[config.mk]
export PLATFORM = ihp-sg13g2
export DESIGN_NAME = ctr_reg_arb
export DESIGN_NICKNAME = d
export VERILOG_FILES = /design/src/rtl/ctr_reg_arb.sv
export SDC_FILE = /design/constraint.sdc
export NUM_CORES = 1
export LEC_CHECK = 0
export BUFFER_PORTS_ARGS = -buffer_cell sg13g2_buf_2
export CAP_MARGIN = 10
export CORE_MARGIN = 22
export CORE_UTILIZATION = 30
export DETAILED_ROUTE_END_ITERATION = 8
export GPL_ROUTABILITY_DRIVEN = 0
export PLACE_DENSITY = 0.58
export SLEW_MARGIN = 20
export SYNTH_ARGS = -nofsm -noshare
export SYNTH_HDL_FRONTEND = slang
export SYNTH_SLANG_ARGS = --single-unit
[constraint.sdc]
create_clock -name clk -period 2 [get_ports clk]
set_clock_uncertainty 0.15 [all_clocks]
set_input_delay 0.2 -clock clk [delete_from_list [all_inputs] [get_ports clk]]
set_output_delay 0.2 -clock clk [all_outputs]
set_load 0.02 [all_outputs]
[src/rtl/ctr_reg_arb.sv]
`default_nettype none
// ============================================================================
// Module   : ctr_reg_arb
// Purpose  : Two-requester round-robin arbiter and sequencer in front of the
//            ctr1/ctr2 counter-configuration register block. Requester 0 is
//            the scan/test host, requester 1 the functional core. Each
//            granted single-word write or read is turned into a one-cycle
//            ctr_wen/ctr_ren strobe; reads wait for ctr_ready (bounded by
//            TIMEOUT cycles) and the result is returned with a one-cycle ack.
// Revision : 1.0 - initial release
// ----------------------------------------------------------------------------
// Parameters
//   TIMEOUT     cycles allowed in RWAIT before a read is aborted with err
//   TO_W        timeout counter width, 2**TO_W must exceed TIMEOUT
// Ports
//   clk, rst               clock (rising edge), synchronous active-high reset
//   req0/we0/wdata0        requester 0 request, direction (1=write), data
//   ack0/err0/rdata0       requester 0 completion pulse, timeout flag, data
//   req1/we1/wdata1        requester 1 request, direction, data
//   ack1/err1/rdata1       requester 1 completion pulse, timeout flag, data
//   ctr_wen, ctr_ren       write / read strobes to the register block
//   ctr1_wdata/ctr2_wdata  write data for ctr1 (word [16:0]) / ctr2 ([31:17])
//   ctr1_rdata/ctr2_rdata  read data from the register block
//   ctr_ready              read-complete handshake from the register block
//   busy                   high whenever a transaction is in progress
// ============================================================================
module ctr_reg_arb #(
   parameter int TIMEOUT = 4,
   parameter int TO_W    = 3
) (
   input  logic        clk,
   input  logic        rst,

   input  logic        req0,
   input  logic        we0,
   input  logic [31:0] wdata0,
   output logic        ack0,
   output logic        err0,
   output logic [31:0] rdata0,

   input  logic        req1,
   input  logic        we1,
   input  logic [31:0] wdata1,
   output logic        ack1,
   output logic        err1,
   output logic [31:0] rdata1,

   output logic        ctr_wen,
   output logic        ctr_ren,
   output logic [16:0] ctr1_wdata,
   output logic [14:0] ctr2_wdata,
   input  logic [16:0] ctr1_rdata,
   input  logic [14:0] ctr2_rdata,
   input  logic        ctr_ready,

   output logic        busy
);

   typedef enum logic [2:0] {
      S_IDLE  = 3'd0,
      S_WR    = 3'd1,
      S_RD    = 3'd2,
      S_RWAIT = 3'd3,
      S_DONE  = 3'd4
   } state_t;

   state_t            r_state;
   state_t            w_state_next;

   logic              r_owner;      // requester currently being served
   logic              r_last;       // requester served most recently
   logic [31:0]       r_wdata;      // latched write word, drives ctr*_wdata
   logic [31:0]       r_cap;        // captured read word (0 for writes/timeouts)
   logic              r_err;        // captured timeout flag
   logic [TO_W-1:0]   r_to_cnt;

   logic              w_grant_valid;
   logic              w_grant_id;
   logic              w_grant_we;
   logic [31:0]       w_grant_wdata;
   logic [TO_W-1:0]   w_to_cnt_inc;
   logic              w_to_expired;
   logic              w_done;

   // ------------------------------------------------------------------------
   // Arbitration: a lone request wins outright; on a tie the requester that
   // was not served last wins, so continuous contention alternates grants.
   // ------------------------------------------------------------------------
   always_comb begin
      w_grant_valid = req0 | req1;
      w_grant_id    = (req0 & req1) ? ~r_last : req1;
      w_grant_we    = w_grant_id ? we1    : we0;
      w_grant_wdata = w_grant_id ? wdata1 : wdata0;
   end

   // The abort fires on the cycle whose increment would reach TIMEOUT, so a
   // read that never sees ready spends exactly TIMEOUT cycles in RWAIT.
   assign w_to_cnt_inc = r_to_cnt + 1'b1;
   assign w_to_expired = (w_to_cnt_inc == TO_W'(TIMEOUT));

   // ------------------------------------------------------------------------
   // Next-state logic
   // ------------------------------------------------------------------------
   always_comb begin
      w_state_next = r_state;
      case (r_state)
         S_IDLE: begin
            if (w_grant_valid) begin
               w_state_next = w_grant_we ? S_WR : S_RD;
            end
         end
         S_WR:    w_state_next = S_DONE;
         S_RD:    w_state_next = S_RWAIT;
         S_RWAIT: begin
            if (ctr_ready || w_to_expired) begin
               w_state_next = S_DONE;
            end
         end
         S_DONE:  w_state_next = S_IDLE;
         default: w_state_next = S_IDLE;
      endcase
   end

   // ------------------------------------------------------------------------
   // State register and transaction latches
   // ------------------------------------------------------------------------
   always_ff @(posedge clk) begin
      if (rst) begin
         r_state  <= S_IDLE;
         r_owner  <= 1'b0;
         r_last   <= 1'b1;       // requester 0 wins the first tie
         r_wdata  <= 32'd0;
         r_cap    <= 32'd0;
         r_err    <= 1'b0;
         r_to_cnt <= '0;
      end else begin
         r_state <= w_state_next;
         case (r_state)
            S_IDLE: begin
               if (w_grant_valid) begin
                  r_owner <= w_grant_id;
                  r_wdata <= w_grant_wdata;
                  // Writes report zero data and no error in DONE.
                  r_cap   <= 32'd0;
                  r_err   <= 1'b0;
               end
            end
            S_RD: begin
               r_to_cnt <= '0;
            end
            S_RWAIT: begin
               if (ctr_ready) begin
                  r_cap <= {ctr2_rdata, ctr1_rdata};
                  r_err <= 1'b0;
               end else begin
                  r_to_cnt <= w_to_cnt_inc;
                  if (w_to_expired) begin
                     r_cap <= 32'd0;
                     r_err <= 1'b1;
                  end
               end
            end
            S_DONE: begin
               r_last <= r_owner;
            end
            default: begin
            end
         endcase
      end
   end

   // ------------------------------------------------------------------------
   // Outputs: pure decodes of the registered state and latches. ctr*_wdata
   // follow the latched word and therefore hold outside WR.
   // ------------------------------------------------------------------------
   assign busy       = (r_state != S_IDLE);
   assign ctr_wen    = (r_state == S_WR);
   assign ctr_ren    = (r_state == S_RD);
   assign ctr1_wdata = r_wdata[16:0];
   assign ctr2_wdata = r_wdata[31:17];

   assign w_done = (r_state == S_DONE);
   assign ack0   = w_done & ~r_owner;
   assign ack1   = w_done &  r_owner;
   assign err0   = ack0 & r_err;
   assign err1   = ack1 & r_err;
   assign rdata0 = ack0 ? r_cap : 32'd0;
   assign rdata1 = ack1 ? r_cap : 32'd0;

endmodule
`default_nettype wire

* Word level (Yosys, flattened, before mapping)
Index checks and enable logic that the tools add are counted.
** Storage, ports and cells
- Register bits :: 73
- Input port bits :: 103
- Output and inout bits :: 103
- Word-level logic and storage cells :: 53
** Cells by class
- $add $sub $neg :: 1
- Equal/unequal tests :: 9
- Multiplexer cells :: 19
- Bitwise logic cells :: 8
- Reductions and logical operators :: 9
** Operators with widths (number)
- two-way mux 32 bit :: 6
- case mux 32 bit (2 select lines) :: 1
- case mux 3 bit (4 select lines) :: 1
- two-way mux 3 bit :: 3
- equality test 3 x 2 -> 1 bit (second input constant) :: 2
- equality test 3 bit (second input constant) :: 2
- inequality test 2 bit (second input constant) :: 3
- case mux 3 bit (2 select lines) :: 1
- AND reduction 2 bit :: 3
- bitwise AND 1 bit :: 5
- two-way mux 1 bit :: 5
- nonzero test 2 bit :: 2
- adder 3 x 1 -> 3 bit (second input constant) :: 1
- equality test 3 x 1 -> 1 bit (second input constant) :: 1
- logical NOT 3 bit :: 1
- inequality test 3 bit (second input constant) :: 1
- AND reduction 3 bit :: 1
- nonzero test 3 bit :: 1
- two-way mux 2 bit :: 1
- inverter 1 bit :: 2
- case mux 1 bit (2 select lines) :: 1
- logical OR 1 bit :: 1
- bitwise OR 1 bit :: 1

* Depth between registers and ports, before layout
Gate-level depths: netlist of the first run.
- Depth after elaboration :: 6
- Depth in mapped cells :: 8
- Mapped depth without buffers :: 4

* Worst setup path before layout of the first run
OpenSTA, ideal clock, no wires.
- Kind :: register to register
- From :: reg r_state[2]
- To :: reg r_cap[1]
- Setup time :: 0.121 ns
- Arrival time :: 0.923 ns
- Required time :: 1.729 ns
- Slack :: 0.806 ns
- Stages on the path, launching flop included :: 9
- Path buffers :: 4
- Period minus slack after synthesis :: 1.194 ns
- Cells stage by stage :: dfrbpq_1 > buf_16 > nand3b_1 > buf_4 > nor2_2 > a221oi_1 > buf_8 > buf_16 > o21ai_1
** On the way
- Cells in the longest elaborated chain, start to end :: 3
- Elaborated cells between the ends (all ways) :: 7
- Those cells by class :: eq/ne: 3; mux: 1; reduce/logical: 3
** RTL lines
- start, declared :: RTL line 67 : state_t r_state;
- start signal, assigned :: RTL line 137 : r_state <= w_state_next;
- equality test 3 x 2 -> 1 bit / logical NOT 3 bit (equally long branches) :: RTL line 138 : case (r_state)
- inequality test 3 bit (no source line) (tied with other cells)
- AND reduction 3 bit (no source line)
- end signal, assigned :: RTL line 153 : r_cap <= {ctr2_rdata, ctr1_rdata};
- end, declared :: RTL line 73 : logic [31:0] r_cap;
Parallel ways exist; a longest one is shown, timed or not.
A chain may end at the register's enable or synchronous reset.

* Final worst setup path of the first run
- From :: reg r_state[1]
- To :: out rdata0[15]
** On the way
- Cells in the longest elaborated chain, start to end :: 3
** RTL lines
- equality test 3 bit :: RTL line 182 : assign w_done = (r_state == S_DONE);
- bitwise AND 1 bit :: RTL line 183 : assign ack0 = w_done & ~r_owner;
- two-way mux 32 bit :: RTL line 187 : assign rdata0 = ack0 ? r_cap : 32'd0;
- end, declared :: RTL line 39 : output logic [31:0] rdata0,
Every way passes these cells.

==> impl_metrics.py, run 1 <==
metrics = {
    "detailed_routing": {
        "via_count": 4257,
        "ant_nets": 0,
        "metal3_length_mm": 11.0,
        "vias_per_cell": 5.02,
        "metal2_length_mm": 10.9,
        "drc_errors": 0,
        "wl_per_cell_um": 26.1,
        "drt_wl_total_mm": 22.2,
        "drt_iter0_drc": 182,
        "metal4WireLength_um": 257,
        "first_pass_iters": 4,
    },
    "placed_design": {
        "postPlaceCellArea_mm2": 0.00982,
        "placedCellCount": 764,
        "pre_cts_slack_ns": 0.400,
        "dp.final_hpwl_mm": 18.0,
        "port_buffers": 205,
    },
    "worst_setup_path": {
        "worst_path_max_delay_cell": "dfrbpq_1",
        "required_ns": 1.65,
        "endpoint_kind": "output port",
        "crit_family": "simple AND/OR/NAND/NOR gates",
        "worstPathMaxFanout": 8,
        "cp-start-kind": "flip-flop",
        "worst-path-buf-inv": 3,
        "worstSetupPathType": "reg2out",
        "crit_path_cell_trace": "nor2_2 > nand2_1 > nor2_2 > buf_1 > buf_1 > and2_1 > buf_2",
        "cp.arrival_ns": 1.44,
        "slowest_delay_ns": 0.23,
    },
    "yosys": {
        "synth_area_per_cell_um2": 16.6,
        "ys_types": 26,
        "synthCells": 471,
        "yosysWarnings": 1,
        "synth-seq-cells": 73,
        "seq_area_frac_synth": 0.457,
        "synthesis.area_mm2": 0.00783,
    },
    "floorplanning": {
        "n_tap_cell": 0,
        "ios": 206,
        "rows": 42,
        "dieArea_mm2": 0.0422,
        "die_w_um": 206,
        "initial_utilization": 0.306,
        "die_h_um": 206,
        "core_area_mm2": 0.0256,
    },
    "global_route": {
        "antenna_found_initial": 0,
        "grt_pass1_vias": 4631,
        "overflow": 0,
        "grt_pass1_wl_mm": 33.4,
        "grt_max_degree": 17,
        "grt_usage": 0.0707,
    },
    "cells_and_area": {
        "stdcell_area_mm2": 0.0116,
        "final-instance-count-excl-fill": 848,
        "layout.nets": 946,
        "final_cell_mix": "210 x buf_2, 73 x dfrbpq_1, 73 x tiehi, 70 x nand2_1, 69 x and2_1",
        "drive_above_1_share": 0.313,
        "num-fill-cells": 1522,
        "diodes": 0,
        "area_delta_synth_final_pct": 48.1,
        "final_common_cell": "buf_2",
    },
    "timing": {
        "tightest_slew_ns": 0.299,
        "max_slew_margin": 0.881,
        "finalCritPeriodShare": 0.893,
        "fin_crit_ns": 1.79,
        "drv_fanout": 1,
        "final_max_slew_viol_count": 0,
        "rsz0062_at_grt": "false",
        "hold_viol_final": 0,
        "worst_slack_ns": 0.214,
        "timing.hold.ws_ns": 0.00947,
        "fmax_ghz": 0.560,
        "finalSetupTns_ns": 0,
        "finalSetupViolations": 0,
    },
    "outcome": {
        "violations": "max-fanout violations",
        "status": "finished, violations left",
    },
    "min_path": {
        "hold_path_class": "in2reg",
    },
    "cts": {
        "cts_tree": "done",
        "clk_pin_slew_ns": 0.03,
        "cts_root_buffer": "buf_8",
        "cts_buffer_depth": 2,
        "clock_latency_ns": 0.30,
        "numCtsBuffers": 17,
        "cts_sinks": 73,
        "cts_setup_buffers": 0,
        "htree_num_levels": 4,
    },
    "power_and_ir_drop": {
        "p_per_area_mw_per_mm2": 451,
        "p_leak_nw": 965,
        "max-vdd-ir-drop_uv": 5390,
    },
    "job": {
        "maxCapViolations": 0,
    },
}
area by class of cell:
type | instances | area [um2] | share of cell area
tie cells | 73 | 530 | 0.0457
clock inverters | 7 | 38.1 | 0.00329
clock buffers | 17 | 749 | 0.0646
multi-input cells | 347 | 3360 | 0.290
inverters | 3 | 18.1 | 0.00156
repair buffers | 328 | 3320 | 0.287
flip-flops and latches | 73 | 3580 | 0.308
synth_stat cells, drive strengths merged:
| cell | number | area [um2] |
|---|---|---|
| dfrbpq | 73 | 3580 |
| a21oi | 70 | 787 |
| nand2 | 70 | 508 |
| and2 | 69 | 626 |
| o21ai | 66 | 599 |
| buf | 47 | 871 |
| and3 | 34 | 432 |
| nor2 | 13 | 105 |
| a21o | 6 | 76.2 |
| nor3 | 6 | 68.9 |
| nand2b | 5 | 50.8 |
| nand3b | 4 | 50.8 |
| inv | 3 | 18.1 |
| a221oi | 2 | 29.0 |
| a22oi | 1 | 10.8 |
| nor2b | 1 | 12.7 |
| tiehi | 1 | 7.26 |
where the power goes:
part / internal (W) / switching (W)
clock: 0.00121 / 0.000505
sequential: 0.00229 / 0.0000957
combinational: 0.000457 / 0.000670
flip-flops by register name (all words and copies together) (netlist names):
name and flops:
r_cap 32, r_err 1, r_last 1, r_owner 1
r_state 3, r_to_cnt 3, r_wdata 32
worst min-delay path, delay by kind of cell:
family,cells,cell delay (ns)
AOI/OAI and AO/OA,2,0.14
buffers and inverters,1,0.05
metal layers:
metal / share of wire / GRT usage
Metal2: 0.49 / 0.163
Metal3: 0.50 / 0.123
Metal4: 0.012 / 0
Metal5: 0 / 0
what timing repair did:
action	CTS	global route
gates resized for setup	0	1
hold buffers	59	1
setup endpoints to repair	0	8
endpoints found under the hold margin	60	1
per-stage QoR:
stage / power [W] / util
2_1_floorplan: 0.00336 / -
3_3_place_gp: 0.00343 / 0.384
3_5_place_dp: 0.00347 / 0.384
4_1_cts: 0.00528 / 0.452
5_1_grt: 0.00546 / 0.453
6_report: 0.00522 / 0.453
final timing paths:
kind / startpoint / end / slack [ns] / cells past startpoint
min reg2reg: r_cap[16] / r_cap[16] / 0.15 / 2
max: r_state[1] / rdata0[15] / 0.21 / 7
max reg2reg: r_state[0] / r_wdata[5] / 0.40 / 7
min: wdata0[26] / r_wdata[26] / 0.009 / 3
kinds of logic after synthesis:
kind of cell | count (synthesis) | synth area share
compound gates | 145 | 0.192
flops | 73 | 0.457
other cells | 1 | 0.000927
buf+inv | 50 | 0.114
simple gates | 202 | 0.237
No activity file was read; power rests on OpenSTA's default activity.
==> inputs of run 2 (changes only) <==
--- a/config.mk
+++ b/config.mk
@@ -9,9 +9,11 @@
 export CAP_MARGIN = 10
 export CORE_MARGIN = 22
 export CORE_UTILIZATION = 30
+export CTS_CLUSTER_DIAMETER = 30
 export DETAILED_ROUTE_END_ITERATION = 8
 export GPL_ROUTABILITY_DRIVEN = 0
 export PLACE_DENSITY = 0.58
+export RECOVER_POWER = 100
 export SLEW_MARGIN = 20
 export SYNTH_ARGS = -nofsm -noshare
 export SYNTH_HDL_FRONTEND = slang
==> impl_metrics.py, run 2 (same netlist as run 1, synthesis figures left out) <==
metrics = {
    "cells_and_area": {
        "final_common_cell": "buf_1",
        "num-fill-cells": 1588,
        "top_regs": "r_cap: 32 flops, r_wdata: 32 flops",
        "multiInputGateArea_mm2": 0.00333,
        "drive_above_1_share": 0.180,
        "stdcell_area_mm2": 0.0114,
        "area_delta_synth_final_pct": 45.2,
        "regArea_mm2": 0.00358,
        "diodes": 0,
        "final_cell_mix": "163 x buf_1, 104 x buf_2, 73 x dfrbpq_1, 73 x tiehi, 70 x nand2_1",
        "layout.nets": 946,
    },
    "floorplanning": {
        "core_area_mm2": 0.0256,
        "ios": 206,
        "die_w_um": 206,
        "rows": 42,
        "dieArea_mm2": 0.0422,
        "die_h_um": 206,
        "initial_utilization": 0.306,
        "n_tap_cell": 0,
    },
    "detailed_routing": {
        "ant_nets": 0,
        "via_count": 4266,
        "drt_iter0_drc": 191,
        "drt_wl_total_mm": 22.1,
        "wl_per_cell_um": 26.1,
        "first_pass_iters": 4,
        "drc_errors": 0,
        "vias_per_cell": 5.03,
    },
    "worst_setup_path": {
        "worstSetupPathType": "reg2out",
        "cp-start-kind": "flip-flop",
        "rr_endpoint": "r_wdata[16]",
        "slowest_delay_ns": 0.22,
        "worstPathMaxFanout": 8,
        "worst_path_max_delay_cell": "dfrbpq_1",
        "cp.arrival_ns": 1.45,
        "reg2regPathDepth": 7,
        "worst-path-buf-inv": 3,
        "crit_path_cell_trace": "nor2_2 > nand2_1 > nor2_2 > buf_1 > buf_1 > and2_1 > buf_1",
        "crit_family": "buffers and inverters",
        "r2r_start": "r_state[0]",
        "endpoint_kind": "output port",
        "r2r_slack_ns": 0.29,
        "required_ns": 1.65,
        "cp_common_cell": "buf_1",
    },
    "timing": {
        "fin_crit_ns": 1.80,
        "drv_fanout": 1,
        "fmax_ghz": 0.555,
        "final_max_slew_viol_count": 0,
        "tightest_slew_ns": 0.298,
        "max_slew_margin": 0.881,
        "finalCritPeriodShare": 0.900,
        "rsz0062_at_grt": "false",
        "hold_viol_final": 0,
        "finalSetupTns_ns": 0,
        "finalSetupViolations": 0,
    },
    "power_and_ir_drop": {
        "max-vdd-ir-drop_uv": 5890,
        "finalPower_w": 0.00516,
        "p_leak_nw": 962,
        "p_per_area_mw_per_mm2": 454,
    },
    "outcome": {
        "status": "finished, violations left",
        "violations": "max-fanout violations",
    },
    "placed_design": {
        "postPlaceCellArea_mm2": 0.00982,
        "dp.final_hpwl_mm": 18.0,
        "port_buffers": 205,
    },
    "global_route": {
        "grt_usage": 0.0707,
        "grt_pass1_wl_mm": 33.4,
        "grt_max_degree": 17,
        "antenna_found_initial": 0,
        "overflow": 0,
        "grt_pass1_vias": 4631,
    },
    "job": {
        "maxCapViolations": 0,
    },
    "min_path": {
        "whs_endpoint": "r_wdata[4]",
        "hold_path_class": "in2reg",
        "whs_path_depth": 3,
        "min_from": "wdata0[4]",
    },
    "cts": {
        "htree_num_levels": 4,
        "clk_pin_slew_ns": 0.03,
        "cts_buffer_depth": 2,
        "cts_tree": "done",
        "clock_latency_ns": 0.30,
        "cts_sinks": 73,
        "numCtsBuffers": 17,
        "cts_root_buffer": "buf_8",
        "cts_setup_buffers": 0,
    },
}
==> run 2: per-layer routing <==
metal | routed length (um) | share of wire | track usage | vias up
Metal1 | - | - | - | 2323
Metal2 | 10900 | 0.50 | 0.163 | 1904
Metal3 | 11000 | 0.50 | 0.123 | 37
Metal4 | 148 | 0.0067 | 0 | 2
Metal5 | 14 | 0.00063 | 0 | -
==> run 2: worst max path at each step <==
stage / end / cells past startpoint / startpoint
2_1_floorplan: rdata0[22] / 7 / r_state[1]
3_5_place_dp: r_cap[14] / 7 / r_state[0]
6_report: rdata0[15] / 7 / r_state[1]
5_1_grt: rdata0[15] / 7 / r_state[1]
4_1_cts: rdata0[15] / 7 / r_state[1]
3_3_place_gp: r_cap[31] / 7 / r_state[0]
==> run 2: through the flow <==
step                       util  setup slack, ns  hold WS [ns]  instances
after floorplan               -            0.806         0.130        543
after global placement    0.384            0.478         0.146        764
after detailed placement  0.384            0.400         0.148        764
after CTS                 0.452            0.123    0.00000860        847
after global routing      0.444           0.0408       0.00614        848
final                     0.444            0.200       0.00577        848
==> run 2: worst reg2reg max path: stages (launching register included) <==
cell      delay (ns)
dfrbpq_1        0.18
buf_1           0.14
nor3_1          0.28
nor2b_2         0.32
buf_8           0.15
buf_1           0.19
o21ai_1         0.12
a21oi_2         0.07
==> run 2: report_power, final <==
part,total (W),internal (W),switching (W)
Combinational,0.00107,0.000407,0.000660
Sequential,0.00238,0.00229,0.0000918
Clock,0.00171,0.00121,0.000506
==> run 2: area by class of cell <==
type / count / area share
clock inverters: 7 / 0.00335
multi-input cells: 347 / 0.293
clock buffers: 17 / 0.0659
repair buffers: 328 / 0.275
flip-flops and latches: 73 / 0.315
inverters: 3 / 0.00144
tie cells: 73 / 0.0466
==> run 2: repair_timing <==
item,CTS,global route
gates resized for setup,0,1
endpoints found under the hold margin,60,1
endpoints found under the setup margin,0,8
hold buffers,59,1
==> inputs of run 3 (changes only) <==
--- a/config.mk
+++ b/config.mk
@@ -12,7 +12,7 @@
 export CTS_CLUSTER_DIAMETER = 30
 export DETAILED_ROUTE_END_ITERATION = 8
 export GPL_ROUTABILITY_DRIVEN = 0
-export PLACE_DENSITY = 0.58
+export PLACE_DENSITY = 0.64
 export RECOVER_POWER = 100
 export SLEW_MARGIN = 20
 export SYNTH_ARGS = -nofsm -noshare
==> impl_metrics.py, run 3 (same netlist as run 1, synthesis figures left out) <==
metrics = {
    "outcome": {
        "status": "finished, violations left",
        "violations": "negative hold slack, max-fanout violations",
    },
    "power_and_ir_drop": {
        "p_per_area_mw_per_mm2": 449,
        "p_switching_w": 0.00122,
        "p_clk_frac": 0.331,
        "pwr-share-seq": 0.465,
        "internal-power_w": 0.00389,
        "finalPower_w": 0.00511,
        "pwr-share-comb": 0.204,
        "p_leak_nw": 957,
        "max-vdd-ir-drop_uv": 5370,
        "switching_share": 0.239,
    },
    "worst_setup_path": {
        "worstSetupPathType": "reg2out",
        "reg2regPathDepth": 6,
        "startpoint": "r_state[1]",
        "r2r_start": "r_state[2]",
        "cp_common_cell": "buf_1",
        "critPathCapture": "rdata1[21]",
        "cp.arrival_ns": 1.45,
        "rr_endpoint": "r_wdata[13]",
        "cp-start-kind": "flip-flop",
        "crit_cells": 6,
        "slowest_delay_ns": 0.23,
        "worst_path_max_delay_cell": "buf_1",
        "crit_family": "buffers and inverters",
        "crit_path_cell_trace": "nor2_1 > and3_1 > buf_1 > buf_1 > and2_1 > buf_2",
        "r2r_slack_ns": 0.25,
        "worst-path-buf-inv": 3,
        "endpoint_kind": "output port",
        "required_ns": 1.65,
        "worstPathMaxFanout": 8,
    },
    "global_route": {
        "overflow": 0,
        "grt_pass1_vias": 4547,
        "antenna_found_initial": 0,
        "grt_max_degree": 17,
        "grt_usage": 0.0686,
        "grt_pass1_wl_mm": 32.3,
    },
    "min_path": {
        "hold_path_class": "in2reg",
    },
    "cts": {
        "clk_pin_slew_ns": 0.03,
        "cts_setup_buffers": 0,
        "htree_num_levels": 4,
        "cts_sinks": 73,
        "cts_buffer_depth": 2,
        "clock_latency_ns": 0.29,
        "numCtsBuffers": 17,
        "cts_tree": "done",
        "cts_root_buffer": "buf_8",
    },
    "job": {
        "maxCapViolations": 0,
    },
    "floorplanning": {
        "die_w_um": 206,
        "ios": 206,
        "core_area_mm2": 0.0256,
        "dieArea_mm2": 0.0422,
        "n_tap_cell": 0,
        "rows": 42,
        "initial_utilization": 0.306,
        "die_h_um": 206,
    },
    "placed_design": {
        "dp.final_hpwl_mm": 17.0,
        "pre_cts_slack_ns": 0.339,
        "port_buffers": 205,
        "placedCellCount": 769,
    },
    "timing": {
        "max_slew_margin": 0.789,
        "fin_crit_ns": 1.80,
        "timing.hold.ws_ns": -0.00142,
        "worst_slack_ns": 0.198,
        "finalSetupTns_ns": 0,
        "hold_viol_final": 1,
        "drv_fanout": 1,
        "fmax_ghz": 0.555,
        "finalSetupViolations": 0,
        "tightest_slew_ns": 0.528,
        "rsz0062_at_grt": "false",
        "finalCritPeriodShare": 0.901,
        "final_max_slew_viol_count": 0,
    },
    "cells_and_area": {
        "top_regs": "r_cap: 32 flops, r_wdata: 32 flops",
        "final-instance-count-excl-fill": 852,
        "layout.nets": 950,
        "final_cell_mix": "159 x buf_1, 114 x buf_2, 73 x dfrbpq_1, 73 x tiehi, 70 x nand2_1",
        "area_delta_synth_final_pct": 45.4,
        "drive_above_1_share": 0.189,
        "final_util": 0.445,
        "num-fill-cells": 1614,
        "diodes": 0,
        "final_common_cell": "buf_1",
    },
    "detailed_routing": {
        "drt_wl_total_mm": 21.4,
        "vias_per_cell": 4.97,
        "drc_errors": 0,
        "drt_iter0_drc": 143,
        "wl_per_cell_um": 25.1,
        "via_count": 4237,
        "ant_nets": 0,
        "first_pass_iters": 4,
    },
}
[run 3: cell types whose count changed in the layout (fill, tap and decap cells not counted), sizes merged]
cell         change
dlygate4sd3      -1
buf              +5
[run 3: worst min-delay path: stages]
cell	delay, ns
buf_2	0.06
a21oi_1	0.08
a21oi_1	0.07
[run 3: stage by stage]
step | hold WS, ns | cell area, um2
3_5_place_dp | 0.145 | 9850
5_1_grt | -0.00652 | 11400
4_1_cts | 0.000326 | 11600
3_3_place_gp | 0.141 | 9850
6_report | -0.00142 | 11400
2_1_floorplan | 0.130 | 8350
[run 3: metal layers]
layer   GRT usage  vias up  share of wire  routed length, um
Metal5          0        -              0                  0
Metal4          0        0         0.0063                134
Metal3      0.122       29           0.51              10800
Metal2      0.156     1878           0.49              10400
Metal1          -     2330              -                  -
[run 3: how the worst min path moves through the flow]
stage | start | to | slack [ns] | cells after the start
after floorplan | r_cap[0] | r_cap[0] | 0.13 | 2
after global placement | r_cap[14] | r_cap[14] | 0.14 | 2
after detailed placement | r_cap[23] | r_cap[23] | 0.15 | 2
after CTS | wdata0[28] | r_wdata[28] | 0.0003 | 3
after global routing | wdata0[31] | r_wdata[31] | -0.007 | 3
final | wdata0[31] | r_wdata[31] | -0.001 | 3
[run 3: cell type report]
type	count	area, um2	share of cell area
clock inverter	7	38.1	0.00335
clock buffer	17	749	0.0658
multi-input combinational	347	3320	0.292
tie	73	530	0.0465
sequential	73	3580	0.314
inverter	3	18.1	0.00159
timing repair buffer	332	3150	0.277
[run 3: power groups by stage]
stage / Sequential (W) / Combinational (W) / Clock, W
2_1_floorplan: 0.00248 / 0.000875 / 0
3_3_place_gp: 0.00240 / 0.00104 / 0
3_5_place_dp: 0.00240 / 0.00104 / 0
5_1_grt: 0.00240 / 0.00116 / 0.00180
4_1_cts: 0.00239 / 0.00112 / 0.00173
6_report: 0.00238 / 0.00104 / 0.00169
[run 3: timing repair]
action	CTS	global route
hold buffers	59	0
resized for setup	0	1
hold endpoints to repair	59	0
endpoints found under the setup margin	0	17
